--- src/rtl/ahb_uart_rx_if.sv ---
// AHB-Lite slave-port signal bundle for ahb_uart_rx; master drives address/data phase, slave responds.
interface ahb_uart_rx_if;
    logic [31:0] HADDR;
    logic        HSEL;
    logic [1:0]  HTRANS;
    logic        HWRITE;
    logic [31:0] HWDATA;
    logic [31:0] HRDATA;
    logic        HREADY;
    logic        HRESP;

    modport master (
        output HADDR, HSEL, HTRANS, HWRITE, HWDATA,
        input  HRDATA, HREADY, HRESP
    );

    modport slave (
        input  HADDR, HSEL, HTRANS, HWRITE, HWDATA,
        output HRDATA, HREADY, HRESP
    );
endinterface

--- src/rtl/ahb_uart_rx.sv ---
// AHB-Lite UART receiver: 8N1 (8E1 with UART_RX_PARITY_EN) deserializer, byte FIFO, DATA/STATUS registers.
// Define UART_RX_PARITY_EN to enable the even-parity bit and the par_err status flag.
module ahb_uart_rx #(
    parameter int unsigned CLKS_PER_BIT    = 434,
    parameter int unsigned FIFO_DEPTH_LOG2 = 3
) (
    input  logic         HCLK,
    input  logic         HRESETn,
    ahb_uart_rx_if.slave bus,
    input  logic         UART_RX
);
    localparam int unsigned CNT_W   = $clog2(CLKS_PER_BIT);
    localparam int unsigned DEPTH   = 1 << FIFO_DEPTH_LOG2;
    localparam int unsigned PTR_W   = FIFO_DEPTH_LOG2;
    localparam int unsigned FCNT_W  = FIFO_DEPTH_LOG2 + 1;
    localparam logic [CNT_W-1:0] HALF_BIT = CNT_W'(CLKS_PER_BIT / 2 - 1);
    localparam logic [CNT_W-1:0] FULL_BIT = CNT_W'(CLKS_PER_BIT - 1);

    typedef enum logic [2:0] {
        S_IDLE      = 3'd0,
        S_START     = 3'd1,
        S_DATA      = 3'd2,
`ifdef UART_RX_PARITY_EN
        S_PARITY    = 3'd3,
`endif
        S_STOP      = 3'd4,
        S_WAIT_HIGH = 3'd5
    } state_e;

    logic             rx_meta_q, rx_sync_q;
    state_e           state_q, state_d;
    logic [CNT_W-1:0] cnt_q, cnt_d;
    logic [2:0]       bit_q, bit_d;
    logic [7:0]       shift_q, shift_d;
    logic             push_c, frm_set_c;

    logic [7:0]        mem_q [DEPTH];
    logic [PTR_W-1:0]  wr_ptr_q, rd_ptr_q;
    logic [FCNT_W-1:0] fcnt_q, fcnt_d;
    logic              ovr_q, ovr_d, frm_q, frm_d;
    logic              wr_stat_q, wr_stat_d;
    logic [31:0]       hrdata_q, hrdata_d;
    logic              xfer_c, rd_data_c, rd_stat_c, pop_c, do_push_c, full_c, empty_c;
    logic              par_bit_c, unused_c;

`ifdef UART_RX_PARITY_EN
    logic par_set_c, par_q, par_d;
    assign par_bit_c = par_q;
    assign unused_c  = ^{bus.HADDR[31:3], bus.HADDR[1:0], bus.HTRANS[0],
                         bus.HWDATA[31:5], bus.HWDATA[1:0]};
`else
    assign par_bit_c = 1'b0;
    assign unused_c  = ^{bus.HADDR[31:3], bus.HADDR[1:0], bus.HTRANS[0],
                         bus.HWDATA[31:4], bus.HWDATA[1:0]};
`endif

    // Receiver state register and line synchronizer
    always_ff @(posedge HCLK or negedge HRESETn) begin
        if (!HRESETn) begin
            rx_meta_q <= 1'b1;
            rx_sync_q <= 1'b1;
            state_q   <= S_IDLE;
            cnt_q     <= '0;
            bit_q     <= '0;
            shift_q   <= '0;
        end else begin
            rx_meta_q <= UART_RX;
            rx_sync_q <= rx_meta_q;
            state_q   <= state_d;
            cnt_q     <= cnt_d;
            bit_q     <= bit_d;
            shift_q   <= shift_d;
        end
    end

    // Frame sequencing; every sample is taken when the bit counter reaches zero
    always_comb begin
        state_d   = state_q;
        cnt_d     = cnt_q;
        bit_d     = bit_q;
        shift_d   = shift_q;
        push_c    = 1'b0;
        frm_set_c = 1'b0;
`ifdef UART_RX_PARITY_EN
        par_set_c = 1'b0;
`endif
        case (state_q)
            S_IDLE: begin
                if (!rx_sync_q) begin
                    state_d = S_START;
                    cnt_d   = HALF_BIT;
                end
            end
            S_START: begin
                if (cnt_q != '0) begin
                    cnt_d = cnt_q - CNT_W'(1);
                end else if (!rx_sync_q) begin
                    state_d = S_DATA;
                    cnt_d   = FULL_BIT;
                    bit_d   = '0;
                end else begin
                    state_d = S_IDLE;
                end
            end
            S_DATA: begin
                if (cnt_q != '0) begin
                    cnt_d = cnt_q - CNT_W'(1);
                end else begin
                    shift_d = {rx_sync_q, shift_q[7:1]};
                    cnt_d   = FULL_BIT;
                    bit_d   = bit_q + 3'd1;
                    if (bit_q == 3'd7) begin
`ifdef UART_RX_PARITY_EN
                        state_d = S_PARITY;
`else
                        state_d = S_STOP;
`endif
                    end
                end
            end
`ifdef UART_RX_PARITY_EN
            S_PARITY: begin
                if (cnt_q != '0) begin
                    cnt_d = cnt_q - CNT_W'(1);
                end else begin
                    par_set_c = ^{shift_q, rx_sync_q};
                    cnt_d     = FULL_BIT;
                    state_d   = S_STOP;
                end
            end
`endif
            S_STOP: begin
                if (cnt_q != '0) begin
                    cnt_d = cnt_q - CNT_W'(1);
                end else if (rx_sync_q) begin
                    push_c  = 1'b1;
                    state_d = S_IDLE;
                end else begin
                    frm_set_c = 1'b1;
                    state_d   = S_WAIT_HIGH;
                end
            end
            S_WAIT_HIGH: begin
                if (rx_sync_q) state_d = S_IDLE;
            end
            default: state_d = S_IDLE;
        endcase
    end

    // Bus decode, FIFO bookkeeping and sticky flags (a set beats a same-cycle clear)
    always_comb begin
        xfer_c    = bus.HSEL & bus.HTRANS[1];
        rd_data_c = xfer_c & ~bus.HWRITE & ~bus.HADDR[2];
        rd_stat_c = xfer_c & ~bus.HWRITE &  bus.HADDR[2];
        wr_stat_d = xfer_c &  bus.HWRITE &  bus.HADDR[2];
        full_c    = (fcnt_q == FCNT_W'(DEPTH));
        empty_c   = (fcnt_q == '0);
        pop_c     = rd_data_c & ~empty_c;
        do_push_c = push_c & (~full_c | pop_c);

        fcnt_d = fcnt_q;
        if (do_push_c && !pop_c) fcnt_d = fcnt_q + FCNT_W'(1);
        else if (!do_push_c && pop_c) fcnt_d = fcnt_q - FCNT_W'(1);

        ovr_d = (push_c & full_c & ~pop_c) | (ovr_q & ~(wr_stat_q & bus.HWDATA[2]));
        frm_d = frm_set_c | (frm_q & ~(wr_stat_q & bus.HWDATA[3]));
`ifdef UART_RX_PARITY_EN
        par_d = par_set_c | (par_q & ~(wr_stat_q & bus.HWDATA[4]));
`endif

        hrdata_d = '0;
        if (pop_c) hrdata_d = {24'b0, mem_q[rd_ptr_q]};
        else if (rd_stat_c) hrdata_d = {27'b0, par_bit_c, frm_q, ovr_q, full_c, ~empty_c};
    end

    always_ff @(posedge HCLK or negedge HRESETn) begin
        if (!HRESETn) begin
            for (int unsigned i = 0; i < DEPTH; i++) mem_q[i] <= '0;
            wr_ptr_q  <= '0;
            rd_ptr_q  <= '0;
            fcnt_q    <= '0;
            ovr_q     <= 1'b0;
            frm_q     <= 1'b0;
            wr_stat_q <= 1'b0;
            hrdata_q  <= '0;
`ifdef UART_RX_PARITY_EN
            par_q     <= 1'b0;
`endif
        end else begin
            if (do_push_c) begin
                mem_q[wr_ptr_q] <= shift_q;
                wr_ptr_q        <= wr_ptr_q + PTR_W'(1);
            end
            if (pop_c) rd_ptr_q <= rd_ptr_q + PTR_W'(1);
            fcnt_q    <= fcnt_d;
            ovr_q     <= ovr_d;
            frm_q     <= frm_d;
            wr_stat_q <= wr_stat_d;
            hrdata_q  <= hrdata_d;
`ifdef UART_RX_PARITY_EN
            par_q     <= par_d;
`endif
        end
    end

    assign bus.HRDATA = hrdata_q;
    assign bus.HREADY = 1'b1;
    assign bus.HRESP  = 1'b0;
endmodule

--- src/flat_wrapper.sv ---
// flat-port wrapper written by rule: the top's interface ports become plain ports
module ahb_uart_rx_flat 
#(
    parameter int unsigned CLKS_PER_BIT    = 434,
    parameter int unsigned FIFO_DEPTH_LOG2 = 3
)
  (HCLK, HRESETn, UART_RX, bus_HADDR, bus_HSEL, bus_HTRANS, bus_HWRITE, bus_HWDATA, bus_HRDATA, bus_HREADY, bus_HRESP);
  ahb_uart_rx_if bus_i ();
  input  logic HCLK;
  input  logic HRESETn;
  input  logic UART_RX;
  input wire logic [$bits(bus_i.HADDR)-1:0] bus_HADDR;
  input wire logic [$bits(bus_i.HSEL)-1:0] bus_HSEL;
  input wire logic [$bits(bus_i.HTRANS)-1:0] bus_HTRANS;
  input wire logic [$bits(bus_i.HWRITE)-1:0] bus_HWRITE;
  input wire logic [$bits(bus_i.HWDATA)-1:0] bus_HWDATA;
  output wire logic [$bits(bus_i.HRDATA)-1:0] bus_HRDATA;
  output wire logic [$bits(bus_i.HREADY)-1:0] bus_HREADY;
  output wire logic [$bits(bus_i.HRESP)-1:0] bus_HRESP;
  assign bus_i.HADDR = bus_HADDR;
  assign bus_i.HSEL = bus_HSEL;
  assign bus_i.HTRANS = bus_HTRANS;
  assign bus_i.HWRITE = bus_HWRITE;
  assign bus_i.HWDATA = bus_HWDATA;
  assign bus_HRDATA = bus_i.HRDATA;
  assign bus_HREADY = bus_i.HREADY;
  assign bus_HRESP = bus_i.HRESP;
  ahb_uart_rx #(.CLKS_PER_BIT(CLKS_PER_BIT), .FIFO_DEPTH_LOG2(FIFO_DEPTH_LOG2)) u_core (.HCLK(HCLK), .HRESETn(HRESETn), .bus(bus_i), .UART_RX(UART_RX));
endmodule
--- config.mk ---
export PLATFORM = asap7
export DESIGN_NAME = ahb_uart_rx_flat
export DESIGN_NICKNAME = d
export VERILOG_FILES = /design/src/rtl/ahb_uart_rx_if.sv /design/src/rtl/ahb_uart_rx.sv /design/src/flat_wrapper.sv
export SDC_FILE = /design/constraint.sdc
export NUM_CORES = 1
export LEC_CHECK = 0
export BUFFER_PORTS_ARGS = -buffer_cell BUFx2_ASAP7_75t_R
export CAP_MARGIN = 10
export CORE_MARGIN = 1
export CORE_UTILIZATION = 49
export CORNER = BC
export DETAILED_ROUTE_END_ITERATION = 12
export PLACE_DENSITY_LB_ADDON = 0.1
export RECOVER_POWER = 100
export SYNTH_ARGS = -nofsm -noshare
export SYNTH_HDL_FRONTEND = slang
export SYNTH_SLANG_ARGS = --single-unit
--- constraint.sdc ---
# times in ps, capacitances in fF
create_clock -name HCLK -period 385 [get_ports HCLK]
set_input_delay 38.5 -clock HCLK [delete_from_list [all_inputs] [get_ports HCLK]]
set_output_delay 38.5 -clock HCLK [all_outputs]
set_load 3 [all_outputs]
==> results.py, run 1 <==
metrics = {
    "final_layout": {
        "register_area_um2": 41.7,
        "instances_no_fill": 842,
        "fillerInstances": 991,
        "fraction_of_final_layout_cells_with_drive_strength_greater_than_1": 0.241,
        "diodes": 0,
        "area_growth_syn_to_layout_pct": 6.75,
        "multi_input_area_um2": 39.3,
        "number_of_nets_in_the_layout": 809,
    },
    "min_path": {
        "hold_start": "bus_HWDATA[2]",
        "min_path_type": "in2reg",
    },
    "floorplan": {
        "rows": 50,
        "fp.dieW_um": 15.6,
        "floorplan.initialDensity": 0.496,
        "ioPinCount": 105,
        "fp.dieArea_um2": 244,
        "floorplan.core_area_um2": 183,
        "die-height_um": 15.6,
    },
    "timing": {
        "hold_viol": 0,
        "layout_worst_path_cycle_share": 0.714,
        "fmax_ghz": 3.64,
        "tightestPinTransition_ps": 165,
        "skew_ps": 4.10,
        "fin_crit_ps": 275,
        "finalSetupViolCount": 0,
        "fin_tns_setup_ps": 0,
        "maxSlewViolCount": 0,
        "layout_setup_ws_ps": 110,
        "rsz0062_at_grt": "false",
        "max_slew_margin": 0.484,
    },
    "synth": {
        "postSynthCellCount": 639,
        "asr_flop_ratio_synth": 1.00,
        "post_synth_main_area_contributors": "DFFASRHQNx1_ASAP7_75t_R, AOI21x1_ASAP7_75t_R, AND2x2_ASAP7_75t_R",
        "synth_flop_cell": "DFFASRHQNx1_ASAP7_75t_R",
        "synth.cells.most_frequent": "DFFASRHQNx1_ASAP7_75t_R, INVx1_ASAP7_75t_R, AND2x2_ASAP7_75t_R",
        "post_synth.cell_area_avg_um2": 0.142,
        "synth_cell_types": 39,
        "yosys_warnings": 1,
        "main_combinational_cell_family_by_area_after_synthesis": "simple AND/OR/NAND/NOR gates",
        "netlist.area_leader.share": 0.460,
        "synth.yosys.seq_area_share": 0.460,
        "synth_largest_area_cell": "DFFASRHQNx1_ASAP7_75t_R",
        "mappedNetlistArea_um2": 90.7,
        "xor_and_xnor_fraction_of_the_mapped_netlist_area": 0.0143,
        "ffs_latches_synth": 110,
        "post_synth_fa_ha_maj_area_fraction": 0.00225,
        "synth_compound_area_frac": 0.197,
        "synthSimpleGateAreaFrac": 0.222,
        "synth.most_common_cell": "DFFASRHQNx1_ASAP7_75t_R",
    },
    "detailed_routing": {
        "wirelength_m2_um": 691,
        "detailroute.wirelength.m3_um": 856,
        "first_pass_iters": 4,
        "drt.antenna.violating_nets": 0,
        "via_count": 5904,
        "vias_per_cell": 7.01,
        "postRouteWirelength_mm": 1.69,
        "route.detailed.drc": 0,
        "initialDrtViolationCount": 147,
        "m4WireLength_um": 118,
        "highest-signal-layer": "M5",
        "avgRoutedWirePerCell_um": 2.01,
    },
    "clocking": {
        "clk_root_buffer_cell": "BUFx4_ASAP7_75t_R",
        "postCtsSetupBuffers": 0,
        "path_clk_slew_ps": 23,
        "cts_max_path_buffers": 2,
        "clkLatencyLatePin_ps": 50,
        "htree_num_levels": 3,
        "cts_tree": "built",
        "post_cts.resized_instances": 0,
        "numCtsBuffers": 9,
        "count_of_clock_tree_sinks": 110,
    },
    "outcome": {
        "status": "finished clean",
    },
    "place": {
        "place_inst": 822,
        "gp_routability_congestion": 0.556,
        "numPortBuffers": 16,
        "dp.final_hpwl_mm": 1.22,
        "detailedPlace.worstSlack_ps": 120,
    },
    "critical_path": {
        "cp_data_arrival_time_ps": 313,
        "reg2regPathDepth": 8,
        "capturing_element_type_of_the_critical_path": "flop",
        "critPathMaxFanout": 10,
        "reg2reg_slack_ps": 110,
        "regToRegEndpoint": "u_core.fcnt_q[2]$_DFFE_PN0P_",
        "criticalPathCategory": "reg2reg",
        "worstPathRequired_ps": 423,
        "critPathLaunchType": "flop",
        "critical_path.startpoint": "u_core.state_q[2]$_DFFE_PN0P_",
        "crit-reg2reg-launch": "u_core.state_q[2]$_DFFE_PN0P_",
        "worstSetupEndpoint": "u_core.fcnt_q[2]$_DFFE_PN0P_",
    },
    "global_routing": {
        "track_usage": 0.0862,
        "grt.overflow.total": 0,
        "pin_count_of_the_biggest_net_entering_global_routing": 40,
        "first_pass_grt_wire_length_mm": 2.72,
        "first_global_vias": 5423,
    },
    "pwr": {
        "powerDensity_mw_per_mm2": 9390,
        "vdd_drop_max_mv": 3.73,
        "p_leak_nw": 52.5,
    },
    "flow_run": {
        "drv.max_cap_violation_count": 0,
    },
}
==> layer usage <==
metal,GRT usage,up-vias
M3,0.178,291
M1,-,2177
M2,0.206,3408
M5,0.0167,0
M6,0,0
M7,0,-
M4,0.0193,28
==> layout by cell type, fill, tap and decap left out, types with 8 or more instances in the layout <==
cell                     netlist  final
INVx1_ASAP7_75t_R             73     74
DFFASRHQNx1_ASAP7_75t_R      110    110
AOI21x1_ASAP7_75t_R           63     63
TIEHIx1_ASAP7_75t_R            1    111
AND3x1_ASAP7_75t_R            21     21
AO32x1_ASAP7_75t_R            10     10
BUFx2_ASAP7_75t_R             53     26
TIELOx1_ASAP7_75t_R            1     25
AND2x2_ASAP7_75t_R            64     64
OA21x2_ASAP7_75t_R            22     22
OR3x1_ASAP7_75t_R             33     33
OA211x2_ASAP7_75t_R           37     37
AND4x1_ASAP7_75t_R            12     13
OR5x1_ASAP7_75t_R              8      8
BUFx4_ASAP7_75t_R              0      9
AO21x1_ASAP7_75t_R            12     12
NAND2x1_ASAP7_75t_R           55     55
==> final cells by class <==
cell class / count / area share
Sequential cell: 110 / 0.430
Multi-Input combinational cell: 381 / 0.406
Tie cell: 136 / 0.0614
Inverter: 74 / 0.0334
Tap cell: 100 / 0.0301
Timing Repair Buffer: 25 / 0.0196
Clock buffer: 14 / 0.0176
Clock inverter: 2 / 0.00151
==> worst min-delay path by stage <==
stage	to	slack [ps]	cells after the start
finish	u_core.ovr_q$_DFF_PN0_	2	3
global route	u_core.ovr_q$_DFF_PN0_	1	3
CTS	u_core.ovr_q$_DFF_PN0_	0.7	3
detailed placement	u_core.rx_sync_q$_DFF_PN1_	32	1
global placement	u_core.rx_sync_q$_DFF_PN1_	32	1
floorplan	u_core.rx_meta_q$_DFF_PN1_	13	0
==> kinds of logic after synthesis <==
| logic type | after synthesis |
|---|---|
| DFF | 110 |
| adders and majority gates | 1 |
| xor gates and xnor gates | 8 |
| other | 2 |
| buffers and inverters | 146 |
| AOI/OAI and AO/OA | 156 |
| and+or+nand+nor | 216 |
==> critical path, cell delays in order (launching register included) <==
cell                     delay (ps)
DFFASRHQNx1_ASAP7_75t_R          68
INVx1_ASAP7_75t_R                38
AND3x1_ASAP7_75t_R               29
AND5x1_ASAP7_75t_R               32
INVx1_ASAP7_75t_R                15
FAx1_ASAP7_75t_R                 22
OA211x2_ASAP7_75t_R              22
AO21x1_ASAP7_75t_R               13
XNOR2x2_ASAP7_75t_R              21
==> registers in the layout, summed over array words and instances, names as in the netlist <==
name	cells
u_core.bit_q	3
u_core.bus.HRDATA	8
u_core.cnt_q	9
u_core.fcnt_q	4
u_core.frm_q	1
u_core.mem_q	64
u_core.ovr_q	1
u_core.rd_ptr_q	3
u_core.rx_meta_q	1
u_core.rx_sync_q	1
u_core.shift_q	8
u_core.state_q	3
u_core.wr_ptr_q	3
u_core.wr_stat_q	1
==> report_power, final <==
part	internal, mW	switching (mW)	total (mW)
Clock	0.112	0.138	0.251
Sequential	0.351	0.0499	0.401
Combinational	0.130	0.129	0.258
==> metrics by stage <==
step	utilization	hold WS, ps	total power, mW	cell area, µm²
final	0.529	2.27	0.910	96.9
after global routing	0.529	1.16	0.938	96.9
after CTS	0.531	0.721	0.917	97.2
after detailed placement	0.519	32.1	0.672	95.0
after global placement	0.519	32.4	0.670	95.0
after floorplan	-	12.7	0.632	96.6
==> what timing repair did <==
item                       in CTS  in global routing
hold buffers                    4                  0
hold endpoints to repair        2                  0
setup endpoints to repair       0                  0
Note: power is estimated with default switching activity, not from simulation.
==> run 2: changes to the inputs <==
ABC_AREA = 1   (was default)
clock period = 290 ps   (was 385 ps; I/O delays follow)
==> run 2 against run 1 <==
  * Maximum frequency grew 0.79%
  * Critical path type unchanged
  * Die area is 4.2% lower
  * Clock skew is essentially flat
  * Power is 39% higher
  * Hold slack improved by 0.23 ps
  * Critical endpoint unchanged
  * Wire length shrank 4.7%
==> results.py, run 2 <==
metrics = {
    "timing": {
        "fin_tns_setup_ps": 0,
        "finalSetupViolCount": 0,
        "hold_viol": 0,
        "finalHoldWorstSlack_ps": 2.50,
        "maxSlewViolCount": 0,
        "tightestPinTransition_ps": 188,
        "max_slew_margin": 0.413,
        "fmax_ghz": 3.67,
        "fin_crit_ps": 273,
        "layout_worst_path_cycle_share": 0.940,
        "layout_setup_ws_ps": 17.3,
        "skew_ps": 4.07,
        "rsz0062_at_grt": "false",
    },
    "final_layout": {
        "leading_cell_types_in_the_layout_fill_and_taps_excluded": "TIEHIx1_ASAP7_75t_R, DFFASRHQNx1_ASAP7_75t_R, AO21x1_ASAP7_75t_R",
        "largest_register": "u_core.mem_q",
        "diodes": 0,
        "layout.cells.most_common": "TIEHIx1_ASAP7_75t_R",
        "fraction_of_final_layout_cells_with_drive_strength_greater_than_1": 0.240,
        "reg.largest.list": "u_core.mem_q (64), u_core.cnt_q (9)",
        "design_area_um2": 95.8,
        "number_of_nets_in_the_layout": 805,
        "area_growth_syn_to_layout_pct": 10.8,
        "largest_register_ff_count": 64,
    },
    "global_routing": {
        "grt.overflow.total": 0,
        "first_global_vias": 5083,
        "track_usage": 0.0884,
        "pin_count_of_the_biggest_net_entering_global_routing": 59,
        "first_pass_grt_wire_length_mm": 2.60,
    },
    "detailed_routing": {
        "via_count": 5546,
        "wirelength_m2_um": 659,
        "postRouteWirelength_mm": 1.61,
        "avgRoutedWirePerCell_um": 1.93,
        "first_pass_iters": 4,
        "route.detailed.drc": 0,
        "initialDrtViolationCount": 152,
        "m4WireLength_um": 137,
        "drt.antenna.violating_nets": 0,
        "vias_per_cell": 6.65,
        "detailroute.wirelength.m3_um": 779,
    },
    "synth": {
        "synth.most_common_cell": "DFFASRHQNx1_ASAP7_75t_R",
        "synth_largest_area_cell": "DFFASRHQNx1_ASAP7_75t_R",
        "postSynthCellCount": 594,
        "asr_flop_ratio_synth": 1.00,
        "synth.cells.most_frequent": "DFFASRHQNx1_ASAP7_75t_R, AO21x1_ASAP7_75t_R, NAND2x1_ASAP7_75t_R",
        "synth_flop_cell": "DFFASRHQNx1_ASAP7_75t_R",
        "yosys_warnings": 1,
        "mappedNetlistArea_um2": 86.4,
        "synth.yosys.seq_area_share": 0.483,
        "synth_cell_types": 38,
        "ffs_latches_synth": 110,
        "post_synth.cell_area_avg_um2": 0.145,
        "netlist.area_leader.share": 0.483,
        "post_synth_main_area_contributors": "DFFASRHQNx1_ASAP7_75t_R, AO21x1_ASAP7_75t_R, OA21x2_ASAP7_75t_R",
    },
    "floorplan": {
        "rows": 48,
        "fp.dieW_um": 15.3,
        "die-height_um": 15.3,
        "ioPinCount": 105,
        "floorplan.initialDensity": 0.504,
        "floorplan.core_area_um2": 171,
        "fp.dieArea_um2": 233,
    },
    "clocking": {
        "count_of_clock_tree_sinks": 110,
        "clk_root_buffer_cell": "BUFx4_ASAP7_75t_R",
        "holdBufCountCts": 10,
        "postCtsSetupBuffers": 0,
        "path_clk_slew_ps": 25,
        "cts_max_path_buffers": 2,
        "clkLatencyLatePin_ps": 51,
        "cts_tree": "built",
        "numCtsBuffers": 9,
        "post_cts.resized_instances": 0,
        "htree_num_levels": 3,
    },
    "place": {
        "detailedPlace.worstSlack_ps": 26.7,
        "numPortBuffers": 16,
        "gp_routability_congestion": 0.582,
        "postPlaceCellArea_um2": 93.6,
        "dp.final_hpwl_mm": 1.13,
    },
    "critical_path": {
        "worstPathRequired_ps": 328,
        "critPathLaunchType": "flop",
        "criticalPathCategory": "reg2reg",
        "crit-reg2reg-launch": "u_core.cnt_q[0]$_DFFE_PN0P_",
        "critPathMaxFanout": 5,
        "cp_data_arrival_time_ps": 311,
        "capturing_element_type_of_the_critical_path": "flop",
        "critical_path.startpoint": "u_core.cnt_q[0]$_DFFE_PN0P_",
    },
    "pwr": {
        "finalPower_mw": 1.26,
        "powerDensity_mw_per_mm2": 13200,
        "vdd_drop_max_mv": 4.62,
        "p_leak_nw": 49.5,
    },
    "min_path": {
        "min_path_type": "in2async",
    },
    "flow_run": {
        "drv.max_cap_violation_count": 0,
    },
    "outcome": {
        "status": "finished clean",
    },
}
run 2: cell count changes after synthesis, moves of 32 or more:
cell / previous run / this run
AO21x1_ASAP7_75t_R: 12 / 83
OA211x2_ASAP7_75t_R: 37 / 4
OA21x2_ASAP7_75t_R: 22 / 66
AND2x2_ASAP7_75t_R: 64 / 11
NOR2x1_ASAP7_75t_R: 6 / 40
AOI21x1_ASAP7_75t_R: 63 / 7
OR3x1_ASAP7_75t_R: 33 / 1
run 2: cell families (layout without fill, tap and decap cells):
logic type / after synthesis / in the layout / synth area share
DFF: 110 / 110 / 0.483
buffers and inverters: 115 / 125 / 0.0817
and+or+nand+nor: 176 / 176 / 0.203
xor gates and xnor gates: 10 / 10 / 0.0186
other: 2 / 136 / 0.00101
AOI/OAI and AO/OA: 180 / 180 / 0.211
adders and majority gates: 1 / 1 / 0.00236
run 2: per-stage QoR:
stage,cells,util
finish,834,0.559
global route,834,0.559
CTS,834,0.561
detailed placement,808,0.546
global placement,808,0.546
floorplan,728,-
run 2: worst paths after layout:
path,end,slack (ps),cells after the start
hold / removal,u_core.mem_q[41]$_DFFE_PN0P_,3,2
min in group HCLK,u_core.bus.HRDATA[2]$_DFF_PN0_,3,4
max in group asynchronous,u_core.mem_q[15]$_DFFE_PN0P_,164,3
setup / recovery,u_core.fcnt_q[2]$_DFFE_PN0P_,17,11
hold reg to reg,u_core.rx_sync_q$_DFF_PN1_,32,1
setup reg to reg,u_core.fcnt_q[2]$_DFFE_PN0P_,17,11
run 2: per-layer routing:
metal  part of all wire  track usage  vias up
M7                    0            0        -
M6                    0            0        0
M5                0.023       0.0197        0
M4                0.085       0.0246       34
M3                 0.48        0.171      310
M2                 0.41        0.219     3129
M1                    -            -     2073
run 2: worst max-delay path, cell delays in order, from the launching register on:
cell                     delay (ps)
DFFASRHQNx1_ASAP7_75t_R          60
NAND2x2_ASAP7_75t_R              23
NOR2x2_ASAP7_75t_R               19
NAND3x1_ASAP7_75t_R              21
NOR3x2_ASAP7_75t_R               21
NAND3x1_ASAP7_75t_R              26
FAx1_ASAP7_75t_R                 21
XOR2x2_ASAP7_75t_R               23
INVx1_ASAP7_75t_R                 9
NAND2x1_ASAP7_75t_R               6
AO22x1_ASAP7_75t_R               21
OAI21x1_ASAP7_75t_R               6
run 2: where the power goes:
group	internal (mW)	switching, mW
Clock	0.0943	0.208
Sequential	0.472	0.0211
Combinational	0.221	0.247
run 2: cell type report:
type	count	area, µm²
Clock buffer	9	0.919
Clock inverter	7	0.889
Fill cell	968	75.7
Inverter	68	3.03
Multi-Input combinational cell	367	37.4
Sequential cell	110	41.7
Tap cell	96	2.80
Tie cell	136	5.95
Timing Repair Buffer	41	3.11
==> run 3: changes to the inputs <==
ABC_AREA = default   (was 1)
CAP_MARGIN = 40   (was 10)
==> run 3 against run 2 <==
  * Sequential share of layout area is 0.84 points lower
  * Register-to-register slack worse by 15 ps
  * Sequential cell count unchanged
  * Global-route usage shrank 0.35 points
  * Wire length is 4.2% higher
  * Power shrank 5.0%
  * Worst setup slack worse by 15 ps
  * First-iteration DRC count is 14% lower
  * Design area increased by 2.0%
  * Largest cell class unchanged
  * Highest routed layer unchanged
==> results.py, run 3 (synthesis results as in run 1) <==
metrics = {
    "outcome": {
        "status": "finished clean",
    },
    "final_layout": {
        "fraction_of_final_layout_cells_with_drive_strength_greater_than_1": 0.254,
        "area_growth_syn_to_layout_pct": 7.63,
        "number_of_nets_in_the_layout": 820,
        "leading_cell_types_in_the_layout_fill_and_taps_excluded": "TIEHIx1_ASAP7_75t_R, DFFASRHQNx1_ASAP7_75t_R, INVx1_ASAP7_75t_R",
        "register_area_um2": 41.7,
        "largest_register_ff_count": 64,
        "layout.cells.most_common": "TIEHIx1_ASAP7_75t_R",
        "largest_register": "u_core.mem_q",
        "diodes": 0,
        "reg.largest.list": "u_core.mem_q (64), u_core.cnt_q (9)",
        "multi_input_area_um2": 39.3,
        "fillerInstances": 933,
    },
    "floorplan": {
        "floorplan.initialDensity": 0.496,
        "fp.dieW_um": 15.6,
        "die-height_um": 15.6,
        "floorplan.core_area_um2": 183,
        "ioPinCount": 105,
        "fp.dieArea_um2": 244,
        "rows": 50,
    },
    "global_routing": {
        "global_route.peak_usage_layer": "M2",
        "track_usage": 0.0849,
        "grtUsagem2": 0.199,
        "first_pass_grt_wire_length_mm": 2.66,
        "grt.overflow.total": 0,
        "pin_count_of_the_biggest_net_entering_global_routing": 68,
        "groute.layer.m3.usage": 0.178,
        "m4_usage": 0.0230,
        "first_global_vias": 5244,
    },
    "critical_path": {
        "cp_data_arrival_time_ps": 328,
        "path_cells": "BUFx2, NAND2x1, OA211x2, OR3x1, AO21x1, AND4x1",
        "critPathSlowestCell": "BUFx2_ASAP7_75t_R",
        "worstPathRequired_ps": 330,
        "worst_path_largest_cell_delay_ps": 54,
        "criticalPathCategory": "reg2reg",
        "critPathLaunchType": "flop",
        "reg2regPathDepth": 6,
        "regToRegEndpoint": "u_core.bus.HRDATA[0]$_DFF_PN0_",
        "reg2reg_slack_ps": 2,
        "crit-reg2reg-launch": "u_core.rd_ptr_q[0]$_DFFE_PN0P_",
        "worst_path_top_cell_family_by_delay": "simple AND/OR/NAND/NOR gates",
        "capturing_element_type_of_the_critical_path": "flop",
        "timing.critical_path.buf_inv": 1,
        "critPathMaxFanout": 67,
    },
    "clocking": {
        "path_clk_slew_ps": 23,
        "cts_max_path_buffers": 2,
        "clk_root_buffer_cell": "BUFx4_ASAP7_75t_R",
        "numCtsBuffers": 9,
        "post_cts.resized_instances": 0,
        "htree_num_levels": 3,
        "cts_tree": "built",
        "postCtsSetupBuffers": 0,
        "count_of_clock_tree_sinks": 110,
        "clkLatencyLatePin_ps": 51,
    },
    "pwr": {
        "powerDensity_mw_per_mm2": 12300,
        "vdd_drop_max_mv": 4.54,
        "p_leak_nw": 53.4,
    },
    "timing": {
        "finalHoldWorstSlack_ps": 3.06,
        "hold_viol": 0,
        "finalSetupViolCount": 0,
        "fmax_ghz": 3.48,
        "rsz0062_at_grt": "false",
        "fin_tns_setup_ps": 0,
        "skew_ps": 4.22,
        "maxSlewViolCount": 0,
        "max_slew_margin": 0.104,
        "layout_worst_path_cycle_share": 0.992,
        "tightestPinTransition_ps": 287,
        "fin_crit_ps": 288,
    },
    "detailed_routing": {
        "postRouteWirelength_mm": 1.68,
        "first_pass_iters": 4,
        "initialDrtViolationCount": 130,
        "drt.antenna.violating_nets": 0,
        "vias_per_cell": 6.87,
        "via_count": 5858,
        "route.detailed.drc": 0,
        "avgRoutedWirePerCell_um": 1.97,
    },
    "place": {
        "gp_routability_congestion": 0.550,
        "dp.final_hpwl_mm": 1.19,
        "numPortBuffers": 16,
    },
    "min_path": {
        "timing.hold.worst_path_depth": 4,
        "min_path_type": "in2reg",
        "holdPathEnd": "u_core.ovr_q$_DFF_PN0_",
        "hold_start": "bus_HWDATA[2]",
    },
    "flow_run": {
        "drv.max_cap_violation_count": 0,
    },
}
-- run 3: cell types whose count changed in the layout (fill, tap and decap cells not counted), moves of 32 or more --
cell	delta
AOI21x1_ASAP7_75t_R	+56
OA21x2_ASAP7_75t_R	-44
OA211x2_ASAP7_75t_R	+33
OR3x1_ASAP7_75t_R	+32
NOR2x1_ASAP7_75t_R	-35
AO21x1_ASAP7_75t_R	-71
AND2x2_ASAP7_75t_R	+53
-- run 3: cell type report --
type | instances | share of cell area
Timing Repair Buffer | 36 | 0.0276
Multi-Input combinational cell | 381 | 0.403
Tie cell | 136 | 0.0609
Tap cell | 100 | 0.0299
Sequential cell | 110 | 0.427
Inverter | 74 | 0.0333
Clock inverter | 5 | 0.00463
Clock buffer | 11 | 0.0142
-- run 3: per-layer routing --
layer | wire length, µm | vias up
M7 | 0 | -
M5 | 22 | 0
M6 | 0 | 0
M2 | 676 | 3396
M1 | - | 2199
M3 | 871 | 232
M4 | 110 | 31
-- run 3: worst max-delay path by stage --
stage	start	endpoint	slack (ps)	depth (start not counted)
global placement	u_core.rx_sync_q$_DFF_PN1_	u_core.fcnt_q[2]$_DFFE_PN0P_	46	8
floorplan	u_core.cnt_q[1]$_DFFE_PN0P_	u_core.fcnt_q[2]$_DFFE_PN0P_	57	8
global route	u_core.rd_ptr_q[0]$_DFFE_PN0P_	u_core.bus.HRDATA[0]$_DFF_PN0_	15	6
detailed placement	u_core.rx_sync_q$_DFF_PN1_	u_core.fcnt_q[2]$_DFFE_PN0P_	44	8
CTS	u_core.rx_sync_q$_DFF_PN1_	u_core.fcnt_q[2]$_DFFE_PN0P_	38	8
finish	u_core.rd_ptr_q[0]$_DFFE_PN0P_	u_core.bus.HRDATA[0]$_DFF_PN0_	2	6
-- run 3: timing repair --
| item | CTS | global route |
|---|---|---|
| setup endpoints to repair | 0 | 0 |
| hold endpoints to repair | 23 | 1 |
| hold buffers | 10 | 1 |
-- run 3: tightest hold or removal path, delay by kind of cell --
family,cells,cell delay [ps]
buffers and inverters,2,21
AO/OA/AOI/OAI,1,12
AND/OR/NAND/NOR,1,5
-- run 3: power breakdown --
part           total [mW]  leakage [nW]  switching, mW  internal (mW)
combinational       0.374          38.7          0.206          0.168
clock               0.331          1.48          0.198          0.133
sequential          0.496          13.2         0.0300          0.466
total                1.20          53.4          0.434          0.767
-- run 3: per-stage QoR --
step	power (mW)	setup WS (ps)	utilization	cells	cell area [µm²]
finish	1.20	2.32	0.534	853	97.7
global route	1.24	15.3	0.534	853	97.7
CTS	1.21	37.9	0.536	852	98.0
detailed placement	0.880	43.7	0.522	826	95.5
global placement	0.877	46.3	0.522	826	95.5
floorplan	0.839	56.6	-	773	96.6
